**config.mk**
```make
export PLATFORM = ihp-sg13g2
export DESIGN_NAME = k12a_lcd_ctl
export DESIGN_NICKNAME = d
export VERILOG_FILES = /design/src/rtl/k12a_lcd_ctl.sv
export SDC_FILE = /design/constraint.sdc
export NUM_CORES = 1
export LEC_CHECK = 0
export ABC_AREA = 1
export BUFFER_PORTS_ARGS = -buffer_cell sg13g2_buf_2
export CAP_MARGIN = 0
export CORE_AREA = 18 18 119 92
export DETAILED_ROUTE_END_ITERATION = 16
export DIE_AREA = 0 0 137 110
export GPL_ROUTABILITY_DRIVEN = 0
export PLACE_DENSITY_LB_ADDON = 0.15
export RECOVER_POWER = 25
export SYNTH_ARGS = -nofsm -noshare
export SYNTH_HDL_FRONTEND = slang
export SYNTH_SLANG_ARGS = --single-unit
```
**constraint.sdc**
```tcl
create_clock -name sys_clock -period 2.7 [get_ports sys_clock]
set_input_delay 0.135 -clock sys_clock [delete_from_list [all_inputs] [get_ports sys_clock]]
set_output_delay 0.135 -clock sys_clock [all_outputs]
set_load 0.05 [all_outputs]
```
**src/rtl/k12a_lcd_ctl.sv**
```systemverilog
// HD44780 character LCD sequencer: power-on init, then one byte write per
// valid/ready handshake with setup / enable-pulse / hold / settle timing.
module k12a_lcd_ctl #(
  parameter int SETUP_CYCLES      = 2,
  parameter int PULSE_CYCLES      = 12,
  parameter int HOLD_CYCLES       = 2,
  parameter int CMD_WAIT_CYCLES   = 2000,
  parameter int CLEAR_WAIT_CYCLES = 80000,
  parameter int POWERUP_CYCLES    = 1000000
) (
  input  logic       sys_clock,
  input  logic       reset,
  input  logic       req_valid,
  input  logic       req_rs,
  input  logic [7:0] req_data,
  output logic       req_ready,
  output logic       init_done,
  output logic       lcd_rs,
  output logic       lcd_rw,
  output logic       lcd_en,
  output logic [7:0] lcd_data
);

  localparam int MAX_A  = (SETUP_CYCLES > PULSE_CYCLES) ? SETUP_CYCLES : PULSE_CYCLES;
  localparam int MAX_B  = (HOLD_CYCLES > CMD_WAIT_CYCLES) ? HOLD_CYCLES : CMD_WAIT_CYCLES;
  localparam int MAX_C  = (CLEAR_WAIT_CYCLES > POWERUP_CYCLES) ? CLEAR_WAIT_CYCLES : POWERUP_CYCLES;
  localparam int MAX_AB = (MAX_A > MAX_B) ? MAX_A : MAX_B;
  localparam int MAX_ALL = (MAX_AB > MAX_C) ? MAX_AB : MAX_C;
  localparam int CW = $clog2(MAX_ALL) + 1;

  typedef enum logic [2:0] {
    POWERUP    = 3'd0,
    INIT_ISSUE = 3'd1,
    IDLE       = 3'd2,
    SETUP      = 3'd3,
    PULSE      = 3'd4,
    HOLD       = 3'd5,
    WAIT       = 3'd6
  } state_t;

  state_t        state_q, state_d;
  logic [CW-1:0] cnt_q, cnt_d;
  logic [2:0]    idx_q, idx_d;
  logic          rs_q, rs_d;
  logic [7:0]    data_q, data_d;
  logic          en_q, en_d;
  logic          rw_q, rw_d;
  logic          ready_q, ready_d;
  logic          init_done_q, init_done_d;
  logic          issue_s;

  function automatic logic [7:0] init_cmd(input logic [2:0] idx);
    case (idx)
      3'd0:    init_cmd = 8'h38;
      3'd1:    init_cmd = 8'h0C;
      3'd2:    init_cmd = 8'h06;
      3'd3:    init_cmd = 8'h01;
      default: init_cmd = 8'h00;
    endcase
  endfunction

  // Clear (0x01) and home (0x02/0x03) commands need the long settle time.
  function automatic logic is_slow_cmd(input logic rs, input logic [7:0] data);
    is_slow_cmd = (rs == 1'b0) && (data[7:2] == 6'd0) && (data != 8'h00);
  endfunction

  // Next-state, counter and pin-value computation.
  always_comb begin
    state_d     = state_q;
    cnt_d       = cnt_q;
    idx_d       = idx_q;
    rs_d        = rs_q;
    data_d      = data_q;
    init_done_d = init_done_q;
    issue_s     = 1'b0;
    case (state_q)
      POWERUP: begin
        if (cnt_q == CW'(0)) issue_s = 1'b1;
        else                 cnt_d = cnt_q - CW'(1);
      end
      INIT_ISSUE: issue_s = 1'b1;
      IDLE: begin
        if (req_valid && ready_q) begin
          rs_d    = req_rs;
          data_d  = req_data;
          state_d = SETUP;
          cnt_d   = CW'(SETUP_CYCLES - 1);
        end else begin
          state_d = IDLE;
        end
      end
      SETUP: begin
        if (cnt_q == CW'(0)) begin
          state_d = PULSE;
          cnt_d   = CW'(PULSE_CYCLES - 1);
        end else begin
          cnt_d = cnt_q - CW'(1);
        end
      end
      PULSE: begin
        if (cnt_q == CW'(0)) begin
          state_d = HOLD;
          cnt_d   = CW'(HOLD_CYCLES - 1);
        end else begin
          cnt_d = cnt_q - CW'(1);
        end
      end
      HOLD: begin
        if (cnt_q == CW'(0)) begin
          state_d = WAIT;
          if (is_slow_cmd(rs_q, data_q)) cnt_d = CW'(CLEAR_WAIT_CYCLES - 1);
          else                           cnt_d = CW'(CMD_WAIT_CYCLES - 1);
        end else begin
          cnt_d = cnt_q - CW'(1);
        end
      end
      WAIT: begin
        if (cnt_q == CW'(0)) begin
          if (init_done_q) state_d = IDLE;
          else             issue_s = 1'b1;
        end else begin
          cnt_d = cnt_q - CW'(1);
        end
      end
      default: begin
        state_d = POWERUP;
        cnt_d   = CW'(POWERUP_CYCLES - 1);
      end
    endcase

    // INIT_ISSUE is resolved on the same edge that leaves POWERUP/WAIT, so
    // the init sequence costs no extra cycles per command.
    if (issue_s) begin
      if (idx_q == 3'd4) begin
        state_d     = IDLE;
        init_done_d = 1'b1;
      end else begin
        rs_d    = 1'b0;
        data_d  = init_cmd(idx_q);
        idx_d   = idx_q + 3'd1;
        state_d = SETUP;
        cnt_d   = CW'(SETUP_CYCLES - 1);
      end
    end else begin
      idx_d = idx_d;
    end

    en_d    = (state_d == PULSE);
    rw_d    = 1'b0;
    ready_d = (state_d == IDLE) && init_done_d;
  end

  // State and pin registers; reset is the POWERUP entry, so the counter
  // starts preloaded with the power-up delay.
  always_ff @(posedge sys_clock or posedge reset) begin
    if (reset) begin
      state_q     <= POWERUP;
      cnt_q       <= CW'(POWERUP_CYCLES - 1);
      idx_q       <= 3'd0;
      rs_q        <= 1'b0;
      data_q      <= 8'h00;
      en_q        <= 1'b0;
      rw_q        <= 1'b0;
      ready_q     <= 1'b0;
      init_done_q <= 1'b0;
    end else begin
      state_q     <= state_d;
      cnt_q       <= cnt_d;
      idx_q       <= idx_d;
      rs_q        <= rs_d;
      data_q      <= data_d;
      en_q        <= en_d;
      rw_q        <= rw_d;
      ready_q     <= ready_d;
      init_done_q <= init_done_d;
    end
  end

  assign req_ready = ready_q;
  assign init_done = init_done_q;
  assign lcd_rs    = rs_q;
  assign lcd_rw    = rw_q;
  assign lcd_en    = en_q;
  assign lcd_data  = data_q;

endmodule

```
**ihp-sg13g2_excerpts/config.mk**
```make
# Excerpt of ihp-sg13g2/config.mk
# A value set with ?= is a default, which the design's own settings replace.
export DONT_USE_CELLS += \
sg13g2_lgcp_1 \
sg13g2_sighold \
sg13g2_slgcp_1 \
sg13g2_dfrbp_2
export CORE_MARGIN ?= 17.5
export PLACE_DENSITY ?= 0.65
export MIN_ROUTING_LAYER    ?= Metal2
export MAX_ROUTING_LAYER    ?= Metal5
```
**ihp-sg13g2_excerpts/tech.lef**
```lef
# Excerpt of ihp-sg13g2/lef/sg13g2_tech.lef
LAYER Metal2
  TYPE ROUTING ;
  DIRECTION VERTICAL ;
  PITCH 0.48 ;
  WIDTH 0.20 ;
END Metal2
LAYER Metal3
  TYPE ROUTING ;
  DIRECTION HORIZONTAL ;
  PITCH 0.42 ;
  WIDTH 0.20 ;
END Metal3
LAYER Metal4
  TYPE ROUTING ;
  DIRECTION VERTICAL ;
  PITCH 0.48 ;
  WIDTH 0.20 ;
END Metal4
LAYER Metal5
  TYPE ROUTING ;
  DIRECTION HORIZONTAL ;
  PITCH 0.42 ;
  WIDTH 0.20 ;
END Metal5
# Excerpt of ihp-sg13g2/lef/sg13g2_stdcell.lef
SITE CoreSite
  CLASS CORE ;
  SIZE 0.48 BY 3.78 ;
END CoreSite
```
**ihp-sg13g2_excerpts/setRC.tcl**
```tcl
# Excerpt of ihp-sg13g2/setRC.tcl
# kohm/um and pF/um, for estimates until the routed wires are extracted.
set_layer_rc -layer Metal2 -resistance 2.53519E-03 -capacitance 1.69121E-04
set_layer_rc -layer Metal3 -resistance 1.54329E-03 -capacitance 1.82832E-04
set_layer_rc -layer Metal4 -resistance 6.31424E-04 -capacitance 1.66454E-04
set_layer_rc -layer Metal5 -resistance 6.84051E-04 -capacitance 8.57431E-05
set_wire_rc -signal -resistance 2.07259E-03 -capacitance 1.73072E-04
set_wire_rc -clock -resistance 2.48603E-03 -capacitance 1.44812E-04
```
**ihp-sg13g2_excerpts/cells.lib**
```liberty
/* Excerpt of the cell library that the flow read, with its values unchanged. Cells: for some kinds
   of gate, the type with the most instances after synthesis (run 1). Some cells of the worst setup
   path after synthesis (run 1) are included. Delay tables are given for some arcs of that path, cut
   to the rows and columns near its slews and loads. Everything else is left out. */
/* ihp-sg13g2/lib/sg13g2_stdcell_typ_1p20V_25C.lib */
library (sg13g2_stdcell_typ_1p20V_25C) {
  delay_model : table_lookup;
  capacitive_load_unit (1,pf);
  leakage_power_unit : "1pW";
  time_unit : "1ns";
  voltage_unit : "1V";
  input_threshold_pct_fall : 50;
  input_threshold_pct_rise : 50;
  nom_temperature : 25;
  nom_voltage : 1.2;
  output_threshold_pct_fall : 50;
  output_threshold_pct_rise : 50;
  slew_lower_threshold_pct_fall : 20;
  slew_lower_threshold_pct_rise : 20;
  slew_upper_threshold_pct_fall : 80;
  slew_upper_threshold_pct_rise : 80;
  operating_conditions (sg13g2_stdcell_typ_1p20V_25C) {
    process : 1;
    temperature : 25;
    voltage : 1.2;
  }
  lu_table_template (TIMING_DELAY_7x7ds1) {
    variable_1 : input_net_transition;
    variable_2 : total_output_net_capacitance;
  }
  cell (sg13g2_dfrbpq_1) {
    area : 48.9888;
    cell_leakage_power : 510.516;
    pin (Q) {
      direction : "output";
      function : "IQ";
      timing () {
        related_pin : "CLK";
        timing_sense : non_unate;
        timing_type : rising_edge;
        cell_rise (TIMING_DELAY_7x7ds1) {
          index_1 ("0.0186, 0.0966");
          index_2 ("0.001, 0.0234, 0.039");
          values ( \
            "0.156312, 0.221556, 0.264872", \
            "0.193883, 0.259702, 0.303134" \
          );
        }
      }
    }
    pin (CLK) {
      direction : "input";
      capacitance : 0.00276968;
    }
    pin (D) {
      direction : "input";
      capacitance : 0.00141962;
    }
    pin (RESET_B) {
      direction : "input";
      capacitance : 0.00508666;
    }
    ff (IQ,IQN) {
      clear : "RESET_B'";
      clocked_on : "CLK";
      next_state : "D";
    }
  }
  cell (sg13g2_inv_1) {
    area : 5.4432;
    cell_leakage_power : 63.0032;
    pin (Y) {
      direction : "output";
      function : "!(A)";
    }
    pin (A) {
      direction : "input";
      capacitance : 0.00286745;
    }
  }
  cell (sg13g2_nand2_1) {
    area : 7.2576;
    cell_leakage_power : 81.2456;
    pin (Y) {
      direction : "output";
      function : "!(A*B)";
      timing () {
        related_pin : "A";
        timing_sense : negative_unate;
        timing_type : combinational;
        cell_rise (TIMING_DELAY_7x7ds1) {
          index_1 ("0.0966, 0.174, 0.3294, 0.6408");
          index_2 ("0.001, 0.0234, 0.039");
          values ( \
            "0.0437056, 0.129513, 0.174291", \
            "0.0541793, 0.163308, 0.213434", \
            "0.0673349, 0.215685, 0.278617", \
            "0.0822709, 0.29173, 0.37664" \
          );
        }
      }
    }
    pin (A) {
      direction : "input";
      capacitance : 0.00288593;
    }
    pin (B) {
      direction : "input";
      capacitance : 0.00297812;
    }
  }
  cell (sg13g2_nand2_2) {
    area : 10.8864;
    pin (Y) {
      direction : "output";
      function : "!(A*B)";
      timing () {
        related_pin : "B";
        timing_sense : negative_unate;
        timing_type : combinational;
        cell_fall (TIMING_DELAY_7x7ds1) {
          index_1 ("0.0186, 0.0966, 0.174");
          index_2 ("0.001, 0.0468");
          values ( \
            "0.0335398, 0.133185", \
            "0.0573555, 0.170153", \
            "0.0707263, 0.201703" \
          );
        }
      }
    }
    pin (A) {
      direction : "input";
      capacitance : 0.00559162;
    }
    pin (B) {
      direction : "input";
      capacitance : 0.00571313;
    }
  }
  cell (sg13g2_nand3_1) {
    area : 9.072;
    pin (Y) {
      direction : "output";
      function : "!(A*B*C)";
      timing () {
        related_pin : "A";
        timing_sense : negative_unate;
        timing_type : combinational;
        cell_fall (TIMING_DELAY_7x7ds1) {
          index_1 ("0.0186, 0.0966, 0.174");
          index_2 ("0.001, 0.0234");
          values ( \
            "0.0439296, 0.180243", \
            "0.0694206, 0.217081", \
            "0.0856332, 0.252329" \
          );
        }
      }
    }
    pin (A) {
      direction : "input";
      capacitance : 0.00287977;
    }
    pin (B) {
      direction : "input";
      capacitance : 0.00300949;
    }
    pin (C) {
      direction : "input";
      capacitance : 0.00297917;
    }
  }
  cell (sg13g2_nor2_2) {
    area : 10.8864;
    pin (Y) {
      direction : "output";
      function : "!(A+B)";
      timing () {
        related_pin : "B";
        timing_sense : negative_unate;
        timing_type : combinational;
        cell_rise (TIMING_DELAY_7x7ds1) {
          index_1 ("0.0966, 0.174");
          index_2 ("0.001, 0.0234, 0.039");
          values ( \
            "0.0515849, 0.133242, 0.179925", \
            "0.062146, 0.161613, 0.212425" \
          );
        }
      }
    }
    pin (A) {
      direction : "input";
      capacitance : 0.00580332;
    }
    pin (B) {
      direction : "input";
      capacitance : 0.00560432;
    }
  }
  cell (sg13g2_nor3_2) {
    area : 16.3296;
    pin (Y) {
      direction : "output";
      function : "!(A+B+C)";
      timing () {
        related_pin : "C";
        timing_sense : negative_unate;
        timing_type : combinational;
        cell_rise (TIMING_DELAY_7x7ds1) {
          index_1 ("0.174, 0.3294, 0.6408");
          index_2 ("0.001, 0.0468");
          values ( \
            "0.0837911, 0.313448", \
            "0.103388, 0.372808", \
            "0.131708, 0.469908" \
          );
        }
      }
    }
    pin (A) {
      direction : "input";
      capacitance : 0.00575969;
    }
    pin (B) {
      direction : "input";
      capacitance : 0.0057518;
    }
    pin (C) {
      direction : "input";
      capacitance : 0.00557185;
    }
  }
}
```
; ---- Yosys cells after proc, flatten, opt, wreduce, memory -nomap -nowiden
; Index checks and enable logic that the tools add are counted.
[totals]
ff_bits = 39
out_inout_bits = 13
elab_cells = 69
[classes]
n_addsub = 2
n_eq_ne = 12
muxes = 33
bitwise = 2
reduce_logical = 12
[op_table]
columns = operator, count
row1 = $mux W21, 7
row2 = $pmux W21 S6, 1
row3 = $mux W8, 4
row4 = $pmux W6 S4, 1
row5 = $logic_not A21 Y1, 1
row6 = $sub A21 B1 Y21 const B, 1
row7 = $mux W3, 6
row8 = $pmux W3 S6, 1
row9 = $mux W17, 1
row10 = $eq A3 B2 Y1 const B, 5
row11 = $eq A3 B3 Y1 const B, 5
row12 = $mux W1, 11
row13 = $reduce_bool A8 Y1, 1
row14 = $eq A3 B1 Y1 const B, 2
row15 = $logic_not A3 Y1, 2
row16 = $logic_not A6 Y1, 1
row17 = $logic_and A1 B1 Y1, 4
row18 = $reduce_or A2 Y1, 2
row19 = $add A3 B1 Y3 const B, 1
row20 = $pmux W1 S3, 1
row21 = $not A1 Y1, 2
row22 = $reduce_and A2 Y1, 1

; ---- Logic depth before layout (Yosys ltp)
; Gate-level depths: netlist (run 1).
[logic_depth]
depth_word = 8
ltp_mapped = 13
ltp_nobuf = 13

; ---- Least setup slack after synthesis (run 1)
; Ideal clock, no wire load.
[synth_timing]
kind = register -> register
start = register cnt_q[0]
end = register ready_q, in the netlist req_ready
setup_time_ns = 0.121
arrival_ns = 1.446
slack_ns = 1.134
path_stages_with_launch = 11
path_buffers = 0
synth_period_minus_slack_ns = 1.566
cell_sequence = dfrbpq_1 nand3_1 nor2_2 nand3_1 nor3_2 nand4_1 nand2_1 nor2b_2 nand2_2 nand2_2 nor2b_2
[synth_via]
elab_chain_len = 6
[synth_lines]
columns = item, line_no
row1 = from (decl), 42  ; logic [CW-1:0] cnt_q, cnt_d;
row2 = from (signal assigned), 158  ; cnt_q <= CW'(POWERUP_CYCLES - 1);
row3 = from (signal assigned), 168  ; cnt_q <= cnt_d;
row4 = $logic_not A21 Y1 *, --
row5 = "$mux W3, or another cell as far along", 93  ; if (cnt_q == CW'(0)) begin
row6 = $pmux W3 S6 or $pmux W1 S3 (tied branches), 76  ; case (state_q)
row7 = $mux W3, 133  ; if (issue_s) begin
row8 = $eq A3 B2 Y1, 150  ; ready_d = (state_d == IDLE) && init_done_d;
row9 = $logic_and A1 B1 Y1 *, 150
row10 = net ready_d, 48  ; logic ready_q, ready_d;
row11 = to (signal assigned), 174  ; ready_q <= ready_d;
row12 = to (decl), 48
; The timed path passes the listed nets; every way through them passes the cells marked *.
; A chain may end at the register's enable or synchronous reset.

; ---- Final worst setup path (run 1)
[layout_timing]
start = register cnt_q[0]
end = register cnt_q[16]
[layout_via]
elab_chain_len = 5
[layout_lines]
columns = item, line_no
row1 = $sub A21 B1 Y21 or $logic_not A21 Y1 (tied branches), --
row2 = $mux W21 (on tied branches), --
row3 = $pmux W21 S6, 76
row4 = $mux W21, 134  ; if (idx_q == 3'd4) begin
row5 = $mux W21 *, 133
; Every way passes the cells marked *; elsewhere a longest branch is shown, timed or not.

; ---- Use of the excerpt's cells after synthesis (run 1)
[synth_cell_usage]
columns = lib_cell, count, total_area_um2
row1 = inv_1, 43, 234.1
row2 = nand2_1, 40, 290.3
row3 = dfrbpq_1, 39, 1910.6
row4 = nand3_1, 14, 127.0
row5 = nor2_2, 7, 76.2
row6 = nand2_2, 5, 54.4
row7 = nor3_2, 2, 32.7
row8 = other types (22), 155, 1456.7
row9 = total, 305, 4181.9

; ---- Worst setup path after synthesis (run 1), arc by arc
; Ideal clock, no wire load.
[synth_launch]
kind = register -> register
launch_clk_at_ns = 0.0000
[synth_arcs]
columns = lib_cell, arc, edges, input_transition_ns, output_load_pF, cell_delay_ns, out_arrival_ns
row1 = dfrbpq_1, CLK to Q, rise to rise, 0.0000, 0.0178, 0.1963, 0.1963
row2 = nand3_1, A to Y, rise to fall, 0.0818, 0.0140, 0.1490, 0.3454
row3 = nor2_2, B to Y, fall to rise, 0.1428, 0.0109, 0.0989, 0.4442
row4 = nand3_1, A to Y, rise to fall, 0.0828, 0.0190, 0.1818, 0.6260
row5 = nor3_2, C to Y, fall to rise, 0.1801, 0.0152, 0.1562, 0.7823
row6 = nand4_1, A to Y, rise to fall, 0.1498, 0.0197, 0.2598, 1.0421
row7 = nand2_1, A to Y, fall to rise, 0.2540, 0.0027, 0.0709, 1.1130
row8 = nor2b_2, B_N to Y, rise to rise, 0.0614, 0.0145, 0.1395, 1.2524
row9 = nand2_2, B to Y, rise to fall, 0.0866, 0.0055, 0.0652, 1.3177
row10 = nand2_2, A to Y, fall to rise, 0.0381, 0.0085, 0.0369, 1.3546
row11 = nor2b_2, B_N to Y, rise to rise, 0.0417, 0.0014, 0.0910, 1.4456
[synth_capture]
arrival_ns = 1.4456
required_time_ns = 2.5792
slack_ns = 1.1336

==> results of run 1 <==
[final timing paths]
path | endpoint | slack (ns) | depth (start not counted)
setup / recovery | cnt_q[16] | 0.52 | 11
min in group asynchronous | lcd_rs | 0.20 | 2
hold / removal | lcd_data[6] | 0.09 | 3
hold reg to reg | cnt_q[20] | 0.29 | 2
setup reg to reg | cnt_q[16] | 0.52 | 11
max in group asynchronous | cnt_q[2] | 1.94 | 4
[cells in the mapped netlist, drive strengths merged]
library cell and number:
inv 46, nand2 45, dfrbpq 39, o21ai 33, nor2 32, a21oi 27
nand3 14, nor3 14, nand2b 13, a22oi 8, buf 6, xnor2 5
a21o 4, nand4 4, nand3b 3, nor2b 3, nor4 3, a221oi 2
and2 1, or2 1, tielo 1, xor2 1
[metrics by stage]
step | std cells | setup WS [ns] | hold WS, ns | util | power, W
detailed placement | 336 | 0.593 | 0.269 | 0.616 | 0.000761
global route | 346 | 0.337 | 0.0685 | 0.635 | 0.00103
finish | 346 | 0.520 | 0.0851 | 0.635 | 0.00100
CTS | 346 | 0.561 | 0.0773 | 0.635 | 0.00101
floorplan | 305 | 1.13 | 0.247 | - | 0.000752
global placement | 336 | 0.735 | 0.270 | 0.616 | 0.000761
[cells by family (layout without fill, tap and decap cells)]
group	after synthesis	in the layout	share of synthesized area
other	1	1	0.00174
AO/OA/AOI/OAI	74	74	0.170
AND/OR/NAND/NOR	133	133	0.276
XOR/XNOR	6	6	0.0208
flip-flops	39	39	0.457
buffers and inverters	52	93	0.0742
[worst reg2reg max path: cells and delay by family (launching register included)]
family                 cells  stage delay, ns
AO/OA/AOI/OAI              1            0.11
AND/OR/NAND/NOR            7            1.23
flip-flops                 1            0.24
buffers and inverters      3            0.50
[power groups by stage]
stage	logic, W	registers, W	clock network (W)
after floorplan	0.00000701	0.000745	0
after global placement	0.0000156	0.000745	0
after detailed placement	0.0000161	0.000745	0
after CTS	0.0000160	0.000736	0.000254
after global routing	0.0000175	0.000736	0.000278
final	0.0000157	0.000737	0.000252
[routing by layer]
metal,global-route usage,routed length (um),vias up
Metal1,-,-,1117
Metal2,0.168,3690,967
Metal3,0.138,4100,54
Metal4,0,229,2
Metal5,0,20,-
[layout by cell type, fill, tap and decap left out, types with 7 or more instances in the layout]
master    Yosys  routed
a21oi_1      27      27
o21ai_1      33      33
nor2_2        7       7
nor3_1       12      12
buf_4         1       9
nand2b_1     13      13
nand3_1      14      14
dfrbpq_1     39      39
buf_1         3      14
inv_1        43      44
nor2_1       25      25
buf_2         2      23
a22oi_1       8       8
nand2_1      40      40
[area by class of cell]
class                   count  area, um2
flip-flops and latches     39       1910
inverters                  46        256
clock inverters             1       5.44
repair buffers             37        310
multi-input cells         213       1950
clock buffers               9        131
tie cells                   1       7.26
fillers                   397       2630
[registers in the layout (all words and copies together), names as in the netlist]
name       flops
req_ready      1
lcd_rs         1
cnt_q         21
lcd_data       8
idx_q          3
init_done      1
lcd_en         1
state_q        3
==> results.md, run 1 <==
* Area Growth Syn to Fin at 9.37%
* Initial antenna violation count at 0
* Final Hold Fails at 0
* Residual DRC at 0
* Least-Margin Pin Slew at 0.374 ns
* Post-Syn Area per Cell at 13.7 um2
* Largest net degree at the start of global routing at 9
* Switching power at 0.000139 W
* Achievable Freq at 0.459 GHz
* CTS Buffer Depth at 2
* Area after DPL at 4440 um2
* Ordered cell list for the critical path: nand3_1 -> nor3_1 -> nand4_1 -> nor3_2 -> nand3_1 -> nand2_2 -> inv_2 -> nor2_2 -> buf_1 -> buf_1 -> a21o_1
* Cell Area, Synth at 4180 um2
* Switching share of power at 0.139
* WL final at 8.04 mm
* Setup TNS at 0 ns
* Hold Path Class: input port to register
* Num CTS Buffers at 9
* Post-route ant nets at 0
* Total track usage at 0.0758
* Port Buf Inserts at 23
* First-pass GRT wire length at 12.9 mm
* Min cycle time layout at 2.18 ns
* Worst EP required at 2.81 ns
* Worst hold start: req_data[6]
* Syn Nets at 317
* Power per standard cell area at 220 nW/um2
* Combinational Power Share at 0.016
* Relative max-transition margin at 0.851
* Die height at 110 um
* Root buf cell: buf_4
* Reg clk slew, reported paths at 0.04 ns
* Core ar. at 7200 um2
* Yosys warning total at 1
* Vias post-DR at 2140
* Flop pwr share at 0.734
* Grt total ovfl at 0
* Slowest CP cell: dfrbpq_1
* Period utilization at 0.807
* MaxCap Viol Count at 0
* Starting Density at 0.580
* CP max FO at 8
* CP Capture Type: register
* CP max stage delay at 0.24 ns
* Sequential-to-total area share from yosys stat at 0.457
* Tap Cells at 0
* Hpwl dp at 6.33 mm
* Via/cell ratio at 6.18
* Vias in the first global route at 2249
* IO Count at 25
* Setup violators final at 0
* Crit. Startpoint: cnt_q[0]
* Post-Syn Instances at 305
* RSZ-0062 raised after global routing: false
* Max-fanout violation count at 0
* Post-route cell area at 4570 um2
* Status: finished, final reports clean
* Clock sink total at 39
* Crit start category: register
* DR pass1 iterations at 4
* Die area at 15100 um2
* CTS tree: built
* Worst-Skew Late Latency at 0.23 ns
* Synthesized flop and latch total at 39
* CP arrival at 2.29 ns
* Post-CTS setup buffer count at 0
* Leakage at 183 nW
* Post-synth top area cell: dfrbpq_1
* Htree depth at 3
* RR Startpoint: cnt_q[0]
* Drt wl/cell at 23.2 um
* Clk network pwr share at 0.251
* Die X at 137 um
* Setup Crit Path Kind: register to register
* Internal power at 0.000865 W
* Synth area leaders: dfrbpq_1, o21ai_1, nand2_1
* Final #Nets at 359
* Unique masters post-synth at 29
* Fin. max-slew vios at 0
* CP delay by family, top: simple AND/OR/NAND/NOR gates
* DRT iter0 DRCs at 179
* N_diodes at 0
* Skew final at 0.00505 ns
* Maximum vdd drop at 3.45 mV
* Synth top area share at 0.457
* Hold Buf Count CTS at 0
* Worst path buffer plus inverter count at 3
* CTS resizes at 0
* Cell Rows at 19
* Layout cell share with drive strength beyond 1 at 0.147
No activity file was read; power rests on OpenSTA's default activity.
==> run 2: changes to the inputs <==
CORE_AREA = 18 18 120 93   (was 18 18 119 92)
DIE_AREA = 0 0 138 111   (was 0 0 137 110)
clock period = 2.2 ns   (was 2.7 ns; I/O delays follow)
==> results.md, run 2 (synthesis gave the netlist of run 1 again) <==
* Status: finished, final reports clean
* Total track usage at 0.0784
* Relative max-transition margin at 0.870
* Die height at 111 um
* DP Worst Slack at 0.220 ns
* CP arrival at 2.11 ns
* Die area at 15300 um2
* CTS tree: built
* Port Buf Inserts at 23
* Period utilization at 0.907
* Worst hold start: req_rs
* First-pass GRT wire length at 13.5 mm
* Worst Hold End: lcd_rs
* Max reg flops at 21
* Layout cell share with drive strength beyond 1 at 0.146
* Final setup margin at 0.205 ns
* DR pass1 iterations at 4
* CTS Buffer Depth at 2
* Num CTS Buffers at 9
* Htree depth at 3
* Post-CTS setup buffer count at 0
* FF-to-FF path depth at 10
* Post-route ant nets at 0
* Tap Cells at 0
* Achievable Freq at 0.501 GHz
* R2r endpoint: cnt_q[16]
* Root buf cell: buf_4
* Seq. cell area at 1910 um2
* Fillers at 415
* Final Hold Fails at 0
* Via/cell ratio at 6.13
* N_diodes at 0
* RSZ-0062 raised after global routing: false
* WL final at 8.21 mm
* Vias post-DR at 2147
* Area Growth Syn to Fin at 10.1%
* CTS resizes at 0
* Slowest CP cell: dfrbpq_1
* IO Count at 25
* Commonest cells after routing, fill and taps aside: inv_1, nand2_1, dfrbpq_1, o21ai_1, a21oi_1
* Drt wl/cell at 23.5 um
* Vias in the first global route at 2230
* Max-fanout violation count at 0
* Final #Nets at 363
* Least-Margin Pin Slew at 0.326 ns
* DRT iter0 DRCs at 87
* Worst-Skew Late Latency at 0.23 ns
* Starting Density at 0.572
* CP most frequent cell: nand3_1
* Cell Rows at 19
* Largest net degree at the start of global routing at 9
* Grt total ovfl at 0
* Setup violators final at 0
* Setup Crit Path Kind: register to register
* Maximum vdd drop at 2.90 mV
* Reg clk slew, reported paths at 0.04 ns
* Setup TNS at 0 ns
* Ordered cell list for the critical path: nand3_1 -> nor2_2 -> nand3_1 -> nor3_2 -> nand3_1 -> nor2b_1 -> nor2_1 -> buf_1 -> a21oi_1 -> a21o_1
* MaxCap Viol Count at 0
* Core ar. at 7310 um2
* RR Startpoint: cnt_q[0]
* Commonest non-fill, non-tap cell in the layout: inv_1
* CP Capture Type: register
* Hold Buf Count CTS at 0
* R2r setup slk at 0.20 ns
* Power per standard cell area at 267 nW/um2
* Initial antenna violation count at 0
* Min cycle time layout at 2.00 ns
* Residual DRC at 0
* Hold Path Class: input port to register
* Crit start category: register
* Skew final at 0.00625 ns
* Leakage at 185 nW
* Clock sink total at 39
* CP max stage delay at 0.24 ns
* Worst EP required at 2.31 ns
* Worst Hold Path Cells at 3
* Final core utilization at 0.630
* Multi-input gate area at 1950 um2
* CP max FO at 8
* Die X at 138 um
* Fin. max-slew vios at 0
* Hpwl dp at 6.58 mm
* Biggest register: cnt_q
-- run 2: how the worst max path moves through the flow --
stage | startpoint | endpoint | cells past startpoint
2_1_floorplan | cnt_q[0] | req_ready | 10
3_3_place_gp | cnt_q[0] | cnt_q[19] | 11
3_5_place_dp | cnt_q[0] | cnt_q[16] | 10
4_1_cts | cnt_q[0] | cnt_q[16] | 10
5_1_grt | cnt_q[0] | cnt_q[16] | 10
6_report | cnt_q[0] | cnt_q[16] | 10
-- run 2: layer usage --
metal	vias to the layer above	global-route usage	wire, um
Metal1	1133	-	-
Metal2	966	0.174	3860
Metal4	2	0	191
Metal5	-	0	32
Metal3	46	0.143	4130
-- run 2: layout make-up --
| cell class | count | share of cell area |
|---|---|---|
| clock buffer | 9 | 0.0284 |
| clock inverter | 1 | 0.00118 |
| inverter | 46 | 0.0556 |
| multi-input combinational | 213 | 0.425 |
| sequential | 39 | 0.415 |
| tie | 1 | 0.00158 |
| timing repair buffer | 41 | 0.0737 |
-- run 2: critical path: cells and delay by family, from the launching register on --
kind	cells	cell delay, ns
buffers and inverters	1	0.19
AO/OA/AOI/OAI	2	0.25
AND/OR/NAND/NOR	7	1.21
flip-flops	1	0.24
-- run 2: power breakdown --
group	switching [W]	internal [W]
clock	0.000155	0.000151
combinational	0.0000131	0.00000652
sequential	0	0.000904
-- run 2: through the flow --
stage	cells	hold slack [ns]	area, um2	power (W)
final	350	0.0642	4600	0.00123
after global routing	350	0.0399	4600	0.00127
after CTS	350	0.0462	4600	0.00124
after detailed placement	340	0.282	4470	0.000934
after global placement	340	0.282	4470	0.000934
after floorplan	305	0.222	4180	0.000923
==> run 3: changes to the inputs <==
CTS_BUF_LIST = sg13g2_buf_8 sg13g2_buf_16   (was unset)
==> results.md, run 3 (synthesis gave the netlist of run 1 again) <==
* Worst EP required at 2.25 ns
* Commonest cells after routing, fill and taps aside: inv_1, nand2_1, dfrbpq_1, o21ai_1, a21oi_1
* Setup TNS at 0 ns
* Vias in the first global route at 2220
* Fin. max-slew vios at 0
* Hpwl dp at 6.58 mm
* End of the critical path: cnt_q[16]
* Least-Margin Pin Slew at 0.344 ns
* R2r endpoint: cnt_q[16]
* IO Count at 25
* Final Hold Fails at 0
* Residual DRC at 0
* Metal2 wire length at 3.94 mm
* Num CTS Buffers at 9
* CP arrival at 2.09 ns
* Tap Cells at 0
* Crit start category: register
* CP max FO at 8
* Commonest non-fill, non-tap cell in the layout: inv_1
* Final #Nets at 363
* Status: finished, final reports clean
* Core ar. at 7310 um2
* Via/cell ratio at 6.21
* Hold Buf Count CTS at 0
* Die area at 15300 um2
* Starting Density at 0.572
* CTS Buffer Depth at 2
* Area after DPL at 4470 um2
* CP Capture Type: register
* Achievable Freq at 0.492 GHz
* CTS tree: built
* Initial antenna violation count at 0
* WL final at 8.22 mm
* Max reg flops at 21
* Worst-Skew Late Latency at 0.17 ns
* Cell Rows at 19
* Post-CTS setup buffer count at 0
* CTS resizes at 0
* Post-route cell area at 4680 um2
* Clock sink total at 39
* Metal3 Routed Length at 4.11 mm
* Setup violators final at 0
* Post-route ant nets at 0
* Port Buf Inserts at 23
* Biggest register: cnt_q
* Drt wl/cell at 23.5 um
* RSZ-0062 raised after global routing: false
* Max-fanout violation count at 0
* Relative max-transition margin at 0.863
* MaxCap Viol Count at 0
* RR Startpoint: cnt_q[0]
* Period utilization at 0.924
* Total track usage at 0.0780
* Power per standard cell area at 301 nW/um2
* Crit. Startpoint: cnt_q[0]
* FF-to-FF path depth at 10
* Metal4 routed WL at 169 um
* Area Growth Syn to Fin at 12.0%
* Vias post-DR at 2174
* First-pass GRT wire length at 13.4 mm
* Root buf cell: buf_8
* Largest net degree at the start of global routing at 9
* Setup Crit Path Kind: register to register
* DRT iter0 DRCs at 113
* Min cycle time layout at 2.03 ns
* Layout cell share with drive strength beyond 1 at 0.146
* Skew final at 0.00308 ns
* N_diodes at 0
* Reg clk slew, reported paths at 0.03 ns
* Hold Path Class: input port to register
* Maximum vdd drop at 3.61 mV
* Die height at 111 um
* Htree depth at 3
* Leakage at 184 nW
* DR pass1 iterations at 4
* R2r setup slk at 0.17 ns
* Grt total ovfl at 0
* Die X at 138 um
## run 3: changes by cell type in the layout (fill, tap and decap cells not counted)
| cell | before | now |
|---|---|---|
| buf_4 | 9 | 0 |
| buf_8 | 0 | 9 |
## run 3: where the power goes
part | switching [W] | internal [W]
Combinational | 0.0000130 | 0.00000652
Sequential | 0 | 0.000907
Clock | 0.000185 | 0.000301
Total | 0.000198 | 0.00121
## run 3: worst max-delay path, stage by stage (launching register included)
cell      delay, ns
dfrbpq_1       0.23
nand3_1        0.22
nor2_2         0.12
nand3_1        0.22
nor3_2         0.20
nand3_1        0.12
nor2b_1        0.16
nor2_1         0.19
buf_1          0.19
a21oi_1        0.12
a21o_1         0.13
## run 3: cell type report
| cell class | count | area, um2 |
|---|---|---|
| Timing Repair Buffer | 41 | 339 |
| Clock buffer | 9 | 212 |
| Fill cell | 406 | 2620 |
| Clock inverter | 1 | 5.44 |
| Inverter | 46 | 256 |
| Sequential cell | 39 | 1910 |
| Multi-Input combinational cell | 213 | 1950 |
| Tie cell | 1 | 7.26 |
## run 3: worst min-delay path by stage
stage	end	slack (ns)	start	cells past startpoint
final	lcd_rs	0.12	req_rs	3
after global routing	lcd_data[7]	0.12	req_data[7]	3
after CTS	lcd_data[7]	0.11	req_data[7]	3
after detailed placement	cnt_q[20]	0.28	cnt_q[20]	2
after global placement	cnt_q[20]	0.28	cnt_q[20]	2
after floorplan	lcd_rs	0.22	req_rs	2
## run 3: through the flow
stage | power (W) | std cells | setup slack, ns | hold slack [ns] | util
global placement | 0.000934 | 340 | 0.311 | 0.282 | 0.611
finish | 0.00141 | 350 | 0.166 | 0.121 | 0.641
detailed placement | 0.000934 | 340 | 0.220 | 0.282 | 0.611
global route | 0.00145 | 350 | 0.0162 | 0.116 | 0.641
floorplan | 0.000923 | 305 | 0.634 | 0.222 | -
CTS | 0.00142 | 350 | 0.208 | 0.110 | 0.641
## run 3: per-layer routing
| layer | global-route usage | up-vias | part of all wire |
|---|---|---|---|
| Metal1 | - | 1135 | - |
| Metal2 | 0.184 | 997 | 0.48 |
| Metal3 | 0.134 | 42 | 0.50 |
| Metal4 | 0 | 0 | 0.021 |
| Metal5 | 0 | - | 0 |
